<file path="src/rtl/bin2bcd_seq_if.sv">
// Request/result bundle for the sequential binary-to-BCD converter.
// The requester drives start/bin; the converter returns busy/done/bcd/overflow.
interface bin2bcd_seq_if;
    logic        start;
    logic [15:0] bin;
    logic        busy;
    logic        done;
    logic [15:0] bcd;
    logic        overflow;

    modport master (output start, bin, input busy, done, bcd, overflow);
    modport slave  (input start, bin, output busy, done, bcd, overflow);
endinterface

</file>
<file path="src/rtl/bin2bcd_seq.sv">
// Sequential 16-bit binary to 4-digit packed BCD converter (double dabble, one step per cycle).
// Optional macro BIN2BCD_SATURATE_EN: results above 9999 saturate bcd to 16'h9999.
//
// state | meaning
// IDLE  | waiting for start; bcd/overflow hold the last result
// SHIFT | one add-3/shift step per cycle, 16 steps
// DONE  | one-cycle done pulse; result already visible on bcd/overflow
module bin2bcd_seq (
    input  logic          clock,
    input  logic          resetn,
    bin2bcd_seq_if.slave  bus
);
    typedef enum logic [1:0] {IDLE, SHIFT, DONE} state_t;

    state_t      state_q, state_d;
    logic [15:0] shreg_q, shreg_d;
    logic [19:0] scratch_q, scratch_d;
    logic [4:0]  cnt_q, cnt_d;
    logic        ovf_next_q, ovf_next_d;
    logic [15:0] bcd_q, bcd_d;
    logic        overflow_q, overflow_d;

    logic [19:0] adj;
    logic [35:0] step;

    always_ff @(posedge clock or negedge resetn) begin
        if (!resetn) begin
            state_q    <= IDLE;
            shreg_q    <= '0;
            scratch_q  <= '0;
            cnt_q      <= '0;
            ovf_next_q <= 1'b0;
            bcd_q      <= '0;
            overflow_q <= 1'b0;
        end else begin
            state_q    <= state_d;
            shreg_q    <= shreg_d;
            scratch_q  <= scratch_d;
            cnt_q      <= cnt_d;
            ovf_next_q <= ovf_next_d;
            bcd_q      <= bcd_d;
            overflow_q <= overflow_d;
        end
    end

    always_comb begin
        adj = '0;
        for (int i = 0; i < 5; i++) begin
            if (scratch_q[4*i +: 4] >= 4'd5)
                adj[4*i +: 4] = scratch_q[4*i +: 4] + 4'd3;
            else
                adj[4*i +: 4] = scratch_q[4*i +: 4];
        end
        step = {adj, shreg_q} << 1;
    end

    always_comb begin
        state_d    = state_q;
        shreg_d    = shreg_q;
        scratch_d  = scratch_q;
        cnt_d      = cnt_q;
        ovf_next_d = ovf_next_q;
        bcd_d      = bcd_q;
        overflow_d = overflow_q;

        case (state_q)
            IDLE: begin
                if (bus.start) begin
                    shreg_d    = bus.bin;
                    scratch_d  = '0;
                    cnt_d      = '0;
                    ovf_next_d = (bus.bin > 16'd9999);
                    state_d    = SHIFT;
                end
            end
            SHIFT: begin
                scratch_d = step[35:16];
                shreg_d   = step[15:0];
                cnt_d     = cnt_q + 5'd1;
                // Last step: publish the finished digits so scratch never reaches bcd mid-way
                if (cnt_q == 5'd15) begin
                    state_d    = DONE;
                    overflow_d = ovf_next_q;
`ifdef BIN2BCD_SATURATE_EN
                    bcd_d      = ovf_next_q ? 16'h9999 : step[31:16];
`else
                    bcd_d      = step[31:16];
`endif
                end
            end
            DONE:    state_d = IDLE;
            default: state_d = IDLE;
        endcase
    end

    assign bus.busy     = (state_q != IDLE);
    assign bus.done     = (state_q == DONE);
    assign bus.bcd      = bcd_q;
    assign bus.overflow = overflow_q;
endmodule
</file>
<file path="src/flat_wrapper.sv">
// flat-port wrapper written by rule: the top's interface ports become plain ports
module bin2bcd_seq_flat 
  (clock, resetn, bus_start, bus_bin, bus_busy, bus_done, bus_bcd, bus_overflow);
  bin2bcd_seq_if bus_i ();
  input  logic clock;
  input  logic resetn;
  input wire logic [$bits(bus_i.start)-1:0] bus_start;
  input wire logic [$bits(bus_i.bin)-1:0] bus_bin;
  output wire logic [$bits(bus_i.busy)-1:0] bus_busy;
  output wire logic [$bits(bus_i.done)-1:0] bus_done;
  output wire logic [$bits(bus_i.bcd)-1:0] bus_bcd;
  output wire logic [$bits(bus_i.overflow)-1:0] bus_overflow;
  assign bus_i.start = bus_start;
  assign bus_i.bin = bus_bin;
  assign bus_busy = bus_i.busy;
  assign bus_done = bus_i.done;
  assign bus_bcd = bus_i.bcd;
  assign bus_overflow = bus_i.overflow;
  bin2bcd_seq u_core (.clock(clock), .resetn(resetn), .bus(bus_i));
endmodule
</file>
<file path="config.mk">
export PLATFORM = asap7
export DESIGN_NAME = bin2bcd_seq_flat
export DESIGN_NICKNAME = d
export VERILOG_FILES = /design/src/rtl/bin2bcd_seq_if.sv /design/src/rtl/bin2bcd_seq.sv /design/src/flat_wrapper.sv
export SDC_FILE = /design/constraint.sdc
export NUM_CORES = 1
export LEC_CHECK = 0
export ABC_AREA = 1
export BUFFER_PORTS_ARGS = -buffer_cell BUFx2_ASAP7_75t_R
export CAP_MARGIN = 20
export CELL_PAD_IN_SITES_DETAIL_PLACEMENT = 0
export CELL_PAD_IN_SITES_GLOBAL_PLACEMENT = 2
export CORE_MARGIN = 1.5
export CORE_UTILIZATION = 43
export CORNER = BC
export CTS_BUF_LIST = BUFx4_ASAP7_75t_R BUFx8_ASAP7_75t_R
export DETAILED_ROUTE_END_ITERATION = 8
export GPL_TIMING_DRIVEN = 0
export HOLD_SLACK_MARGIN = 6.0
export MAX_ROUTING_LAYER = M5
export PLACE_DENSITY = 0.86
export SYNTH_ARGS = -nofsm -noshare
export SYNTH_HDL_FRONTEND = slang
export SYNTH_SLANG_ARGS = --single-unit
</file>
<file path="constraint.sdc">
# times in ps, capacitances in fF
create_clock -name clock -period 295 [get_ports clock]
set_clock_uncertainty 5 [all_clocks]
set_input_delay 44.25 -clock clock [delete_from_list [all_inputs] [get_ports clock]]
set_output_delay 44.25 -clock clock [all_outputs]
set_load 5 [all_outputs]
</file>
==> parameters.txt, run 1 <==
Parameter                              Value

Worst setup path
  Largest stage delay, worst path    56 ps
  Crit path buffers/inverters    2
  Worst-path fanout max    10
  Critical path class    register to register
  Critical path capture point type    register
  Library cell contributing the largest single delay on the critical path    DFFASRHQNx1_ASAP7_75t_R
  CP Data Arrival Time    ~230 ps
  Worst setup SP type    register
  Critical path cell sequence    NOR2x2 -> NAND3x2 -> INVx4 -> NAND2x2 -> BUFx12f -> OAI21x1
  Family of cells with the greatest summed delay on the critical path    simple AND/OR/NAND/NOR gates
  Required arrival time at the worst endpoint    ~330 ps

Pwr
  Switching part of the total power    between 40% and 50%
  Leakage power figure    roughly 26 nW
  Pwr Total    about 1.8 mW
  Share of power burned in the clock network    around 14%
  Total net switching power    approximately 0.77 mW
  Power Internal    1.015 mW
  Register share of total power    between 30 and 40%
  Maximum ir drop on the vdd rail    about 10 mV
  Power density normalized to cell area    between 30,000 and 40,000 nW/um^2
  Gate power share    between 50% and 60%

Routing
  DR iter-0 viols    33
  WL/cell    between 1.5 and 2 um
  Number of detailed-routing iterations run before antenna repair    4
  Remaining design rule violation count    0
  Average via count per standard cell    roughly 6
  Total wirelength of the detailed-routed design    about 880 um
  Number of routed nets with antenna violations    0
  Vias post-DR    around 3,100

Die
  Full die area    between 150 and 200 um^2
  Floorplan row count    38
  Horizontal die dimension    approximately 13 um
  Count of pins on the block boundary    38
  Chip height    ~13 um
  Standard cell core area    106.9 um^2
  Initial core utilization    roughly 44%

Finish
  Ant diodes    0
  Final non-filler cell area    approximately 56 um^2
  Commonest cells after routing, fill and taps aside    DFFASRHQNx1_ASAP7_75t_R (57), TIEHIx1_ASAP7_75t_R (57), BUFx2_ASAP7_75t_R (53)
  Net count of the finished layout    between 400 and 500
  Area grow syn2layout    19.73%
  Seq. cell area    21.61 um^2
  FILL cells    about 650
  Area occupied by multi-input gates    roughly 22 um^2
  Proportion of layout cells with a drive suffix above 1    between 20% and 30%

Yosys
  Seq cells post-synth    between 50 and 60
  Yosys synthesis warning count    1
  Cell count after synthesis    around 320
  Synth Cell Area    between 40 and 50 um^2
  Part of the Yosys area used for sequential elements    between 40% and 50%
  Average footprint of a synthesized cell    approximately 0.15 um^2
  Count of cell types in the netlist    24

STA
  Slew Viols, Final    0
  Setup TNS    0 ps
  Remaining max-slew budget at the tightest pin    around 34%
  Finish-stage setup viols    0
  Final hold vios    0
  Shortest clock period the worst path allows after layout    ~200 ps
  Tcrit/Tclk final    67.43%
  Setup repair after global routing missed its margin    no
  Slew of the pin with the lowest slew margin    between 200 and 250 ps
  Maximum clock rate    slightly above 5000 MHz

Clock tree
  Clock buffer count from CTS    9
  TritonCTS clock tree    done
  Post-CTS clock slew at the launch and capture registers of the worst setup and hold paths    15 ps
  Clock buffer depth    2
  Post-cts gate resize count    0
  H-tree levels    3
  Clk Latency, worst-skew pair    approximately 45 ps
  Clock root buffer master    BUFx4_ASAP7_75t_R
  Setup fix buffers added after clock tree synthesis    0
  # clock sinks    between 50 and 60

Global route
  Pin count of the biggest net entering global routing    58
  GRT Overall Usage    around 8.3%
  First-pass GRT wire length    roughly 1500 um
  Vias in the first global route    around 3,000
  Total congestion overflow after global routing    0

Place
  Count of input and output buffers    37
  Total cell area at the placement stage    54.37 um^2
  Detailed Place HPWL    between 600 and 700 um
  Global placement routability congestion    about 0.54

Worst hold path
  Hold Path Class    primary input to register

Status
  Result of the run    finished, final reports clean

Job
  Number of maximum-capacitance violations    0
-- power groups by stage --
stage | Combinational (mW) | Clock [mW] | Sequential [mW]
after floorplan | 0.839 | 0 | 0.578
after global placement | 0.952 | 0 | 0.589
after detailed placement | 0.958 | 0 | 0.590
after CTS | 0.962 | 0.255 | 0.584
after global routing | 1.00 | 0.263 | 0.591
final | 0.954 | 0.251 | 0.583
-- stage by stage --
stage               util [%]  hold WS [ps]  cells  worst slack [ps]
floorplan                  -         22.35    379             117.3
global placement       50.85         34.47    492             98.53
detailed placement     50.85         34.41    492             95.80
CTS                    52.63         7.400    509             94.64
global route           52.63         6.920    509             86.82
finish                 52.63         7.968    509             96.08
-- state kept, by name (all words and copies together) (netlist names) --
register,flops
u_core.bus.bcd,16
u_core.scratch_q,16
u_core.shreg_q,16
u_core.cnt_q,5
u_core.state_q,2
u_core.bus.overflow,1
u_core.ovf_next_q,1
-- layer usage --
layer,routed length [um],GRT usage (%),vias to the layer above,part of all wire (%)
M5,33,2.731,0,3.8
M2,361,14.09,1729,41
M3,436,12.55,125,50
M4,47,1.757,30,5.4
M1,-,-,1182,-
M7,0,-,-,0
M6,0,-,0,0
-- final timing paths --
path                                   startpoint              endpoint  slack [ps]  cells after the start
worst max-delay path              u_core.cnt_q[0]     u_core.bus.bcd[4]          96                      6
worst min-delay path                   bus_bin[3]     u_core.shreg_q[3]           8                      3
worst max register to register    u_core.cnt_q[0]     u_core.bus.bcd[4]          96                      6
worst min register to register  u_core.ovf_next_q     u_core.ovf_next_q          35                      1
max in group asynchronous                  resetn     u_core.shreg_q[7]         210                      1
min in group asynchronous                  resetn  u_core.scratch_q[15]          27                      1
-- cell usage after synthesis --
cell,number,area (um^2)
OAI21x1_ASAP7_75t_R,52,6.065
AND3x1_ASAP7_75t_R,1,0.08748
INVx2_ASAP7_75t_R,1,0.05832
AOI21x1_ASAP7_75t_R,28,3.266
XOR2x2_ASAP7_75t_R,9,1.443
AO21x1_ASAP7_75t_R,6,0.5249
NAND2x1_ASAP7_75t_R,46,4.024
NOR3x1_ASAP7_75t_R,2,0.3208
NAND3x2_ASAP7_75t_R,1,0.2916
NOR2x1_ASAP7_75t_R,12,1.050
BUFx12f_ASAP7_75t_R,1,0.2624
INVx1_ASAP7_75t_R,45,1.968
AO22x1_ASAP7_75t_R,2,0.2624
BUFx3_ASAP7_75t_R,1,0.08748
DFFASRHQNx1_ASAP7_75t_R,57,21.61
BUFx2_ASAP7_75t_R,15,1.094
AND2x2_ASAP7_75t_R,16,1.400
INVx4_ASAP7_75t_R,1,0.08748
NOR2x2_ASAP7_75t_R,1,0.1458
TIEHIx1_ASAP7_75t_R,1,0.04374
NAND2x2_ASAP7_75t_R,1,0.1458
OA21x2_ASAP7_75t_R,17,1.735
XNOR2x2_ASAP7_75t_R,1,0.1604
OAI22x1_ASAP7_75t_R,6,0.8748
-- area by class of cell --
cell class                      instances  share of cell area (%)
Multi-Input combinational cell        201                   38.73
Sequential cell                        57                   38.39
Timing Repair Buffer                   38                   4.922
Tap cell                               76                   3.938
Inverter                               47                   3.756
Clock inverter                          2                  0.2073
Buffer                                 17                   2.565
Clock buffer                           14                   3.057
Tie cell                               57                   4.430
-- worst min-delay path: cells and delay by family --
family / cells / cell delay (ps)
simple gates: 1 / 9
compound gates: 1 / 8
buf+inv: 1 / 11
-- cell families after synthesis --
kind of cell,Yosys count,share of synthesized area [%]
and+or+nand+nor,80,15.88
buffers and inverters,64,7.568
AOI/OAI and AO/OA,111,27.08
xor gates and xnor gates,10,3.412
other,1,0.09305
DFF,57,45.97
-- what timing repair did --
item	4_1_cts	5_1_grt
hold endpoints to repair	1	0
endpoints found under the setup margin	0	0
hold buffers	1	0
Note: power is estimated with default switching activity, not from simulation.
==> run 2: changes to the inputs <==
CORE_UTILIZATION = 37   (was 43)
PLACE_DENSITY = 0.79   (was 0.86)
clock period = 170 ps   (was 295 ps; I/O delays follow)
==> run 2 against run 1 <==
  * The run now ends with setup timing unresolved
  * Sequential power is 73% higher
  * Non-clock buffer count up 39
  * Cell count grew 8.8%
  * Sequential share of layout area shrank 2.2 points
  * Register-to-register slack worse by 94 ps
  * Critical path type is now register to primary output
  * Utilization down 4.6 points
  * Die area is 12% higher
  * Routed wire length grew 3.1%
==> parameters.txt, run 2 (synthesis results as in run 1) <==
Parameter                              Value

Status
  Result of the run    finished, violations left (was finished, final reports clean)
  Violated checks    setup timing

Die
  Initial core utilization    37.81% (was 43.96%)
  Horizontal die dimension    14.27 um (was 13.46 um)
  Standard cell core area    124.3 um^2 (was 106.9 um^2)
  Count of pins on the block boundary    38 (unchanged)
  Floorplan row count    41 (was 38)
  Full die area    203.7 um^2 (was 181.0 um^2)
  Chip height    14.27 um (was 13.46 um)

Routing
  Remaining design rule violation count    0 (unchanged)
  Number of routed nets with antenna violations    0 (unchanged)
  WL/cell    1.634 um (was 1.725 um)
  DR iter-0 viols    59 (was 33)
  Number of detailed-routing iterations run before antenna repair    3 (was 4)
  Total wirelength of the detailed-routed design    905 um (was 878 um)
  Vias post-DR    3,175 (was 3,066)
  Average via count per standard cell    5.731 (was 6.024)

Clock tree
  Clk Latency, worst-skew pair    45 ps (about the same)
  Clock buffer depth    2 (unchanged)
  # clock sinks    57 (unchanged)
  H-tree levels    3 (unchanged)
  Clock buffer count from CTS    9 (unchanged)
  TritonCTS clock tree    done (unchanged)
  Post-CTS clock slew at the launch and capture registers of the worst setup and hold paths    14 ps (was 15 ps)
  Clock root buffer master    BUFx4_ASAP7_75t_R (unchanged)

Finish
  Net count of the finished layout    486 (was 447)
  Layout Cells excl Fill    554 (was 509)
  Seq. cell area    21.61 um^2 (unchanged)
  Commonest cells after routing, fill and taps aside    BUFx2_ASAP7_75t_R (72), DFFASRHQNx1_ASAP7_75t_R (57), TIEHIx1_ASAP7_75t_R (57) (was DFFASRHQNx1_ASAP7_75t_R (57), TIEHIx1_ASAP7_75t_R (57), BUFx2_ASAP7_75t_R (53))
  Area grow syn2layout    27.08% (was 19.73%)
  Proportion of layout cells with a drive suffix above 1    33.90% (was 27.48%)
  Ant diodes    0 (unchanged)
  Final non-filler cell area    59.73 um^2 (was 56.28 um^2)
  Area occupied by multi-input gates    21.80 um^2 (unchanged)
  FILL cells    692 (was 645)
  Most common library cell in the layout ignoring fill and taps    BUFx2_ASAP7_75t_R

Global route
  M4 GRT Util    1.693% (was 1.757%)
  Vias in the first global route    3,103 (was 3,013)
  Layer with the highest usage    M2 (unchanged)
  First-pass GRT wire length    1495 um (was 1464 um)
  Pin count of the biggest net entering global routing    58 (unchanged)
  Grt M3 use    11.60% (was 12.55%)
  Total congestion overflow after global routing    0 (unchanged)
  M2 capacity usage during global routing    11.86% (was 14.09%)
  GRT Overall Usage    7.403% (was 8.279%)

Worst setup path
  CP Data Arrival Time    142 ps (was 234 ps)
  Required arrival time at the worst endpoint    140 ps (was 330 ps)
  Worst-path fanout max    4 (was 10)
  Critical path capture point type    primary output (was register)
  Critical path class    register to primary output (was register to register)
  Worst setup SP type    register (unchanged)

STA
  Finish-stage setup viols    2 (was 0)
  Maximum clock rate    5801 MHz
  Shortest clock period the worst path allows after layout    between 150 and 200 ps
  Remaining max-slew budget at the tightest pin    39.58% (was 34.24%)
  Tcrit/Tclk final    101.4%
  Worst-case setup margin in the final layout    -2.387 ps (was 96.08 ps)
  Final hold vios    0 (unchanged)
  Setup repair after global routing missed its margin    yes (was no)
  Slew Viols, Final    0 (unchanged)
  Slew of the pin with the lowest slew margin    193.3 ps (was 210.4 ps)

Pwr
  Maximum ir drop on the vdd rail    22.58 mV (was 10.47 mV)
  Power density normalized to cell area    52,450 nW/um^2 (was 31,760 nW/um^2)
  Leakage power figure    29.11 nW (was 26.01 nW)

Job
  Number of maximum-capacitance violations    0 (unchanged)

Worst hold path
  Hold Path Class    primary input to register (unchanged)

Place
  Detailed Place HPWL    634.4 um (was 625 um)
  Placed cell count    498 (was 492)
  Count of input and output buffers    37 (unchanged)
  Global placement routability congestion    0.5510 (was 0.5420)
  Total cell area at the placement stage    54.56 um^2 (was 54.37 um^2)
## run 2: changes by cell type in the layout (fill, tap and decap cells not counted), moves of 3 or more
cell,previous run,this run
BUFx2_ASAP7_75t_R,53,72
BUFx3_ASAP7_75t_R,1,14
BUFx4_ASAP7_75t_R,10,16
BUFx6f_ASAP7_75t_R,0,4
BUFx8_ASAP7_75t_R,4,0
BUFx4f_ASAP7_75t_R,0,3
## run 2: layer usage
metal  wire, um  vias up  share of wire (%)
M7            0        -                  0
M6            0        0                  0
M1            -     1260                  -
M3          450      103                 50
M2          377     1787                 42
M5           31        0                3.4
M4           46       25                5.1
## run 2: power by group
group	total [mW]	internal (mW)	switching (mW)	leakage [nW]
clock	0.400	0.222	0.178	1.22
sequential	1.01	0.831	0.174	6.41
combinational	1.73	0.740	0.989	21.5
total	3.13	1.79	1.34	29.1
## run 2: through the flow
stage	TNS, ps	power (mW)	worst slack (ps)	hold slack, ps	utilization [%]
2_1_floorplan	-101.5	2.459	-7.707	3.597	-
6_report	-2.983	3.133	-2.387	9.332	48.04
5_1_grt	-19.13	3.267	-9.106	6.981	48.04
4_1_cts	-23.28	3.131	-10.93	7.830	47.58
3_3_place_gp	-462.7	2.680	-25.76	34.90	43.88
3_5_place_dp	-472.3	2.688	-28.17	35.01	43.88
## run 2: worst paths after layout
check	startpoint	endpoint	slack [ps]	depth (start not counted)
worst max-delay path	u_core.state_q[1]	bus_done	-2	3
worst min-delay path	bus_start	u_core.ovf_next_q	9	4
worst max register to register	u_core.state_q[0]	u_core.shreg_q[15]	3	6
worst min register to register	u_core.ovf_next_q	u_core.ovf_next_q	35	1
max in group asynchronous	resetn	u_core.state_q[1]	110	1
min in group asynchronous	resetn	u_core.bus.bcd[6]	14	1
## run 2: critical path: stages (launching register included)
cell and delay [ps]:
DFFASRHQNx1_ASAP7_75t_R 51, BUFx3_ASAP7_75t_R 20, NOR2x1_ASAP7_75t_R 8, BUFx3_ASAP7_75t_R 17
## run 2: repair_timing
action | CTS | global route
setup endpoints to repair | 49 | 43
setup buffers | 5 | 4
gates cloned | 0 | 0
hold buffers | 31 | 0
endpoints found under the hold margin | 17 | 0
pin swaps | 3 | 0
gates resized for setup | 11 | 9
## run 2: final cells by class
cell class | count | area share, %
buffer | 17 | 3.075
multi-input combinational | 201 | 36.49
timing repair buffer | 77 | 9.763
clock buffer | 16 | 2.734
inverter | 47 | 3.588
tie | 57 | 4.174
sequential | 57 | 36.17
tap | 82 | 4.003
==> run 3: changes to the inputs <==
PLACE_DENSITY = 0.86   (was 0.79)
==> run 3 against run 2 <==
  * The run now ends clean
  * Combinational power hardly changed
  * First-iteration DRC count is 34% higher
  * Setup slack better by 6.5 ps
  * Critical path depth stayed put
  * Utilization is 0.19 points lower
  * Register-to-register slack better by 2 ps
  * Cell count is 0.54% lower
  * Sequential power hardly changed
  * Non-clock buffer count is 1 lower
  * Count of clock-buffer cells in the layout is 3 lower
  * Largest cell class unchanged
  * Largest power group unchanged
  * Highest routed layer unchanged
==> parameters.txt, run 3 (synthesis results as in run 1) <==
Parameter                              Value

Pwr
  Switching part of the total power    43.16% (was 42.79%)
  Power Internal    1.751 mW (was 1.792 mW)
  Leakage power figure    29.03 nW (was 29.11 nW)
  Power density normalized to cell area    51,790 nW/um^2 (was 52,450 nW/um^2)
  Register share of total power    32.6% (was 32.1%)
  Share of power burned in the clock network    11.3% (was 12.8%)
  Gate power share    56.1% (was 55.2%)
  Pwr Total    3.081 mW (was 3.133 mW)
  Maximum ir drop on the vdd rail    21.26 mV (was 22.58 mV)
  Total net switching power    1.330 mW (was 1.341 mW)

Clock tree
  # clock sinks    57 (unchanged)
  H-tree levels    3 (unchanged)
  Clk Latency, worst-skew pair    45 ps (about the same)
  Clock buffer count from CTS    9 (unchanged)
  Post-CTS clock slew at the launch and capture registers of the worst setup and hold paths    14 ps (about the same)
  Clock root buffer master    BUFx4_ASAP7_75t_R (unchanged)
  Clock buffer depth    2 (unchanged)
  TritonCTS clock tree    done (unchanged)

Worst hold path
  Hold Path Class    primary input to asynchronous set/reset pin (was primary input to register)

Routing
  Number of detailed-routing iterations run before antenna repair    2 (was 3)
  Total wirelength of the detailed-routed design    858 um (was 905 um)
  Vias post-DR    3,155 (was 3,175)
  WL/cell    1.557 um (was 1.634 um)
  Number of routed nets with antenna violations    0 (unchanged)
  DR iter-0 viols    79 (was 59)
  Average via count per standard cell    5.726 (was 5.731)
  Remaining design rule violation count    0 (unchanged)

STA
  Worst slack on hold paths    2.210 ps (was 9.332 ps)
  Remaining max-slew budget at the tightest pin    27.20% (was 39.58%)
  Worst-case setup margin in the final layout    4.077 ps (was -2.387 ps)
  Slew of the pin with the lowest slew margin    233.0 ps (was 193.3 ps)
  Tcrit/Tclk final    97.60% (was 101.4%)
  Maximum clock rate    6027 MHz (was 5801 MHz)
  Final hold vios    0 (unchanged)
  Setup repair after global routing missed its margin    yes (unchanged)
  Slew Viols, Final    0 (unchanged)
  Setup TNS    0 ps (was -2.983 ps)
  Finish-stage setup viols    0 (was 2)
  Shortest clock period the worst path allows after layout    165.9 ps (was 172.4 ps)

Die
  Floorplan row count    41 (unchanged)
  Full die area    203.7 um^2 (unchanged)
  Standard cell core area    124.3 um^2 (unchanged)
  Initial core utilization    37.81% (unchanged)
  Count of pins on the block boundary    38 (unchanged)
  Horizontal die dimension    14.27 um (unchanged)
  Chip height    14.27 um (unchanged)

Place
  Placed cell count    498 (unchanged)
  Count of input and output buffers    37 (unchanged)
  Total cell area at the placement stage    54.56 um^2 (unchanged)
  Global placement routability congestion    0.5445 (was 0.5510)
  Detailed Place HPWL    623.7 um (was 634.4 um)
  Post-Place Worst Slack    -27.52 ps (was -28.17 ps)

Global route
  GRT Overall Usage    6.977% (was 7.403%)
  Pin count of the biggest net entering global routing    58 (unchanged)
  Vias in the first global route    3,098 (was 3,103)
  First-pass GRT wire length    1430 um (was 1495 um)
  Total congestion overflow after global routing    0 (unchanged)

Finish
  Layout Cells excl Fill    551 (was 554)
  Proportion of layout cells with a drive suffix above 1    33.48% (was 33.90%)
  Net count of the finished layout    485 (was 486)
  Area grow syn2layout    26.58% (was 27.08%)
  Final non-filler cell area    59.50 um^2 (was 59.73 um^2)
  Ant diodes    0 (unchanged)
  Commonest cells after routing, fill and taps aside    BUFx2_ASAP7_75t_R (73), DFFASRHQNx1_ASAP7_75t_R (57), TIEHIx1_ASAP7_75t_R (57) (was BUFx2_ASAP7_75t_R (72), DFFASRHQNx1_ASAP7_75t_R (57), TIEHIx1_ASAP7_75t_R (57))
  Most common library cell in the layout ignoring fill and taps    BUFx2_ASAP7_75t_R (unchanged)
  Finished Core Util    47.85% (was 48.04%)
  FILL cells    691 (was 692)

Worst setup path
  Critical path class    register to primary output (unchanged)
  Worst setup SP type    register (unchanged)
  Required arrival time at the worst endpoint    140 ps (about the same)
  CP Data Arrival Time    135 ps (was 142 ps)
  Worst-case register-to-register setup slack    4 ps (was 3 ps)
  Worst-path fanout max    3 (was 4)
  Critical path capture point type    primary output (unchanged)

Status
  Result of the run    finished, final reports clean (was finished, violations left)

Job
  Number of maximum-capacitance violations    0 (unchanged)
run 3: final cells by class:
cell class	count	area [um^2]	area share, %
plain buffers	17	1.881	3.161
clock buffers	13	1.327	2.230
clock inverters	1	0.05832	0.09802
inverters	47	2.143	3.602
multi-input cells	201	21.80	36.63
flip-flops and latches	57	21.61	36.31
well taps	82	2.391	4.019
tie cells	57	2.493	4.190
repair buffers	76	5.803	9.753
run 3: timing repair:
action,in CTS,in global routing
endpoints found under the hold margin,17,0
hold buffers,31,0
gates cloned,0,0
endpoints found under the setup margin,54,42
pin swaps,3,0
gates resized for setup,9,13
setup buffers,6,2
run 3: path summary, 6_finish.rpt:
check                             startpoint                   to  cells past startpoint
hold reg to reg            u_core.ovf_next_q    u_core.ovf_next_q                      1
max in group asynchronous             resetn   u_core.shreg_q[11]                      1
min in group clock                bus_bin[0]    u_core.shreg_q[0]                      4
hold / removal                        resetn  u_core.scratch_q[5]                      1
setup / recovery           u_core.state_q[0]             bus_busy                      3
setup reg to reg           u_core.state_q[0]   u_core.shreg_q[15]                      6
run 3: power groups by stage:
stage                     combinational, mW  clock (mW)  sequential (mW)
after floorplan                        1.46           0             1.00
after global placement                 1.65           0             1.02
after detailed placement               1.67           0             1.02
after CTS                              1.70       0.359             1.01
after global routing                   1.81       0.371             1.02
final                                  1.73       0.349             1.01
run 3: critical path, cell delays in order (launching register included):
cell                     delay [ps]
DFFASRHQNx1_ASAP7_75t_R          49
AND2x2_ASAP7_75t_R               19
INVx1_ASAP7_75t_R                 6
BUFx3_ASAP7_75t_R                16
run 3: metal layers:
layer / vias up / GRT usage [%] / wire, um
M4: 22 / 2.130 / 57
M6: 0 / - / 0
M3: 104 / 11.03 / 427
M1: 1256 / - / -
M7: - / - / 0
M2: 1773 / 11.24 / 350
M5: 0 / 1.711 / 23
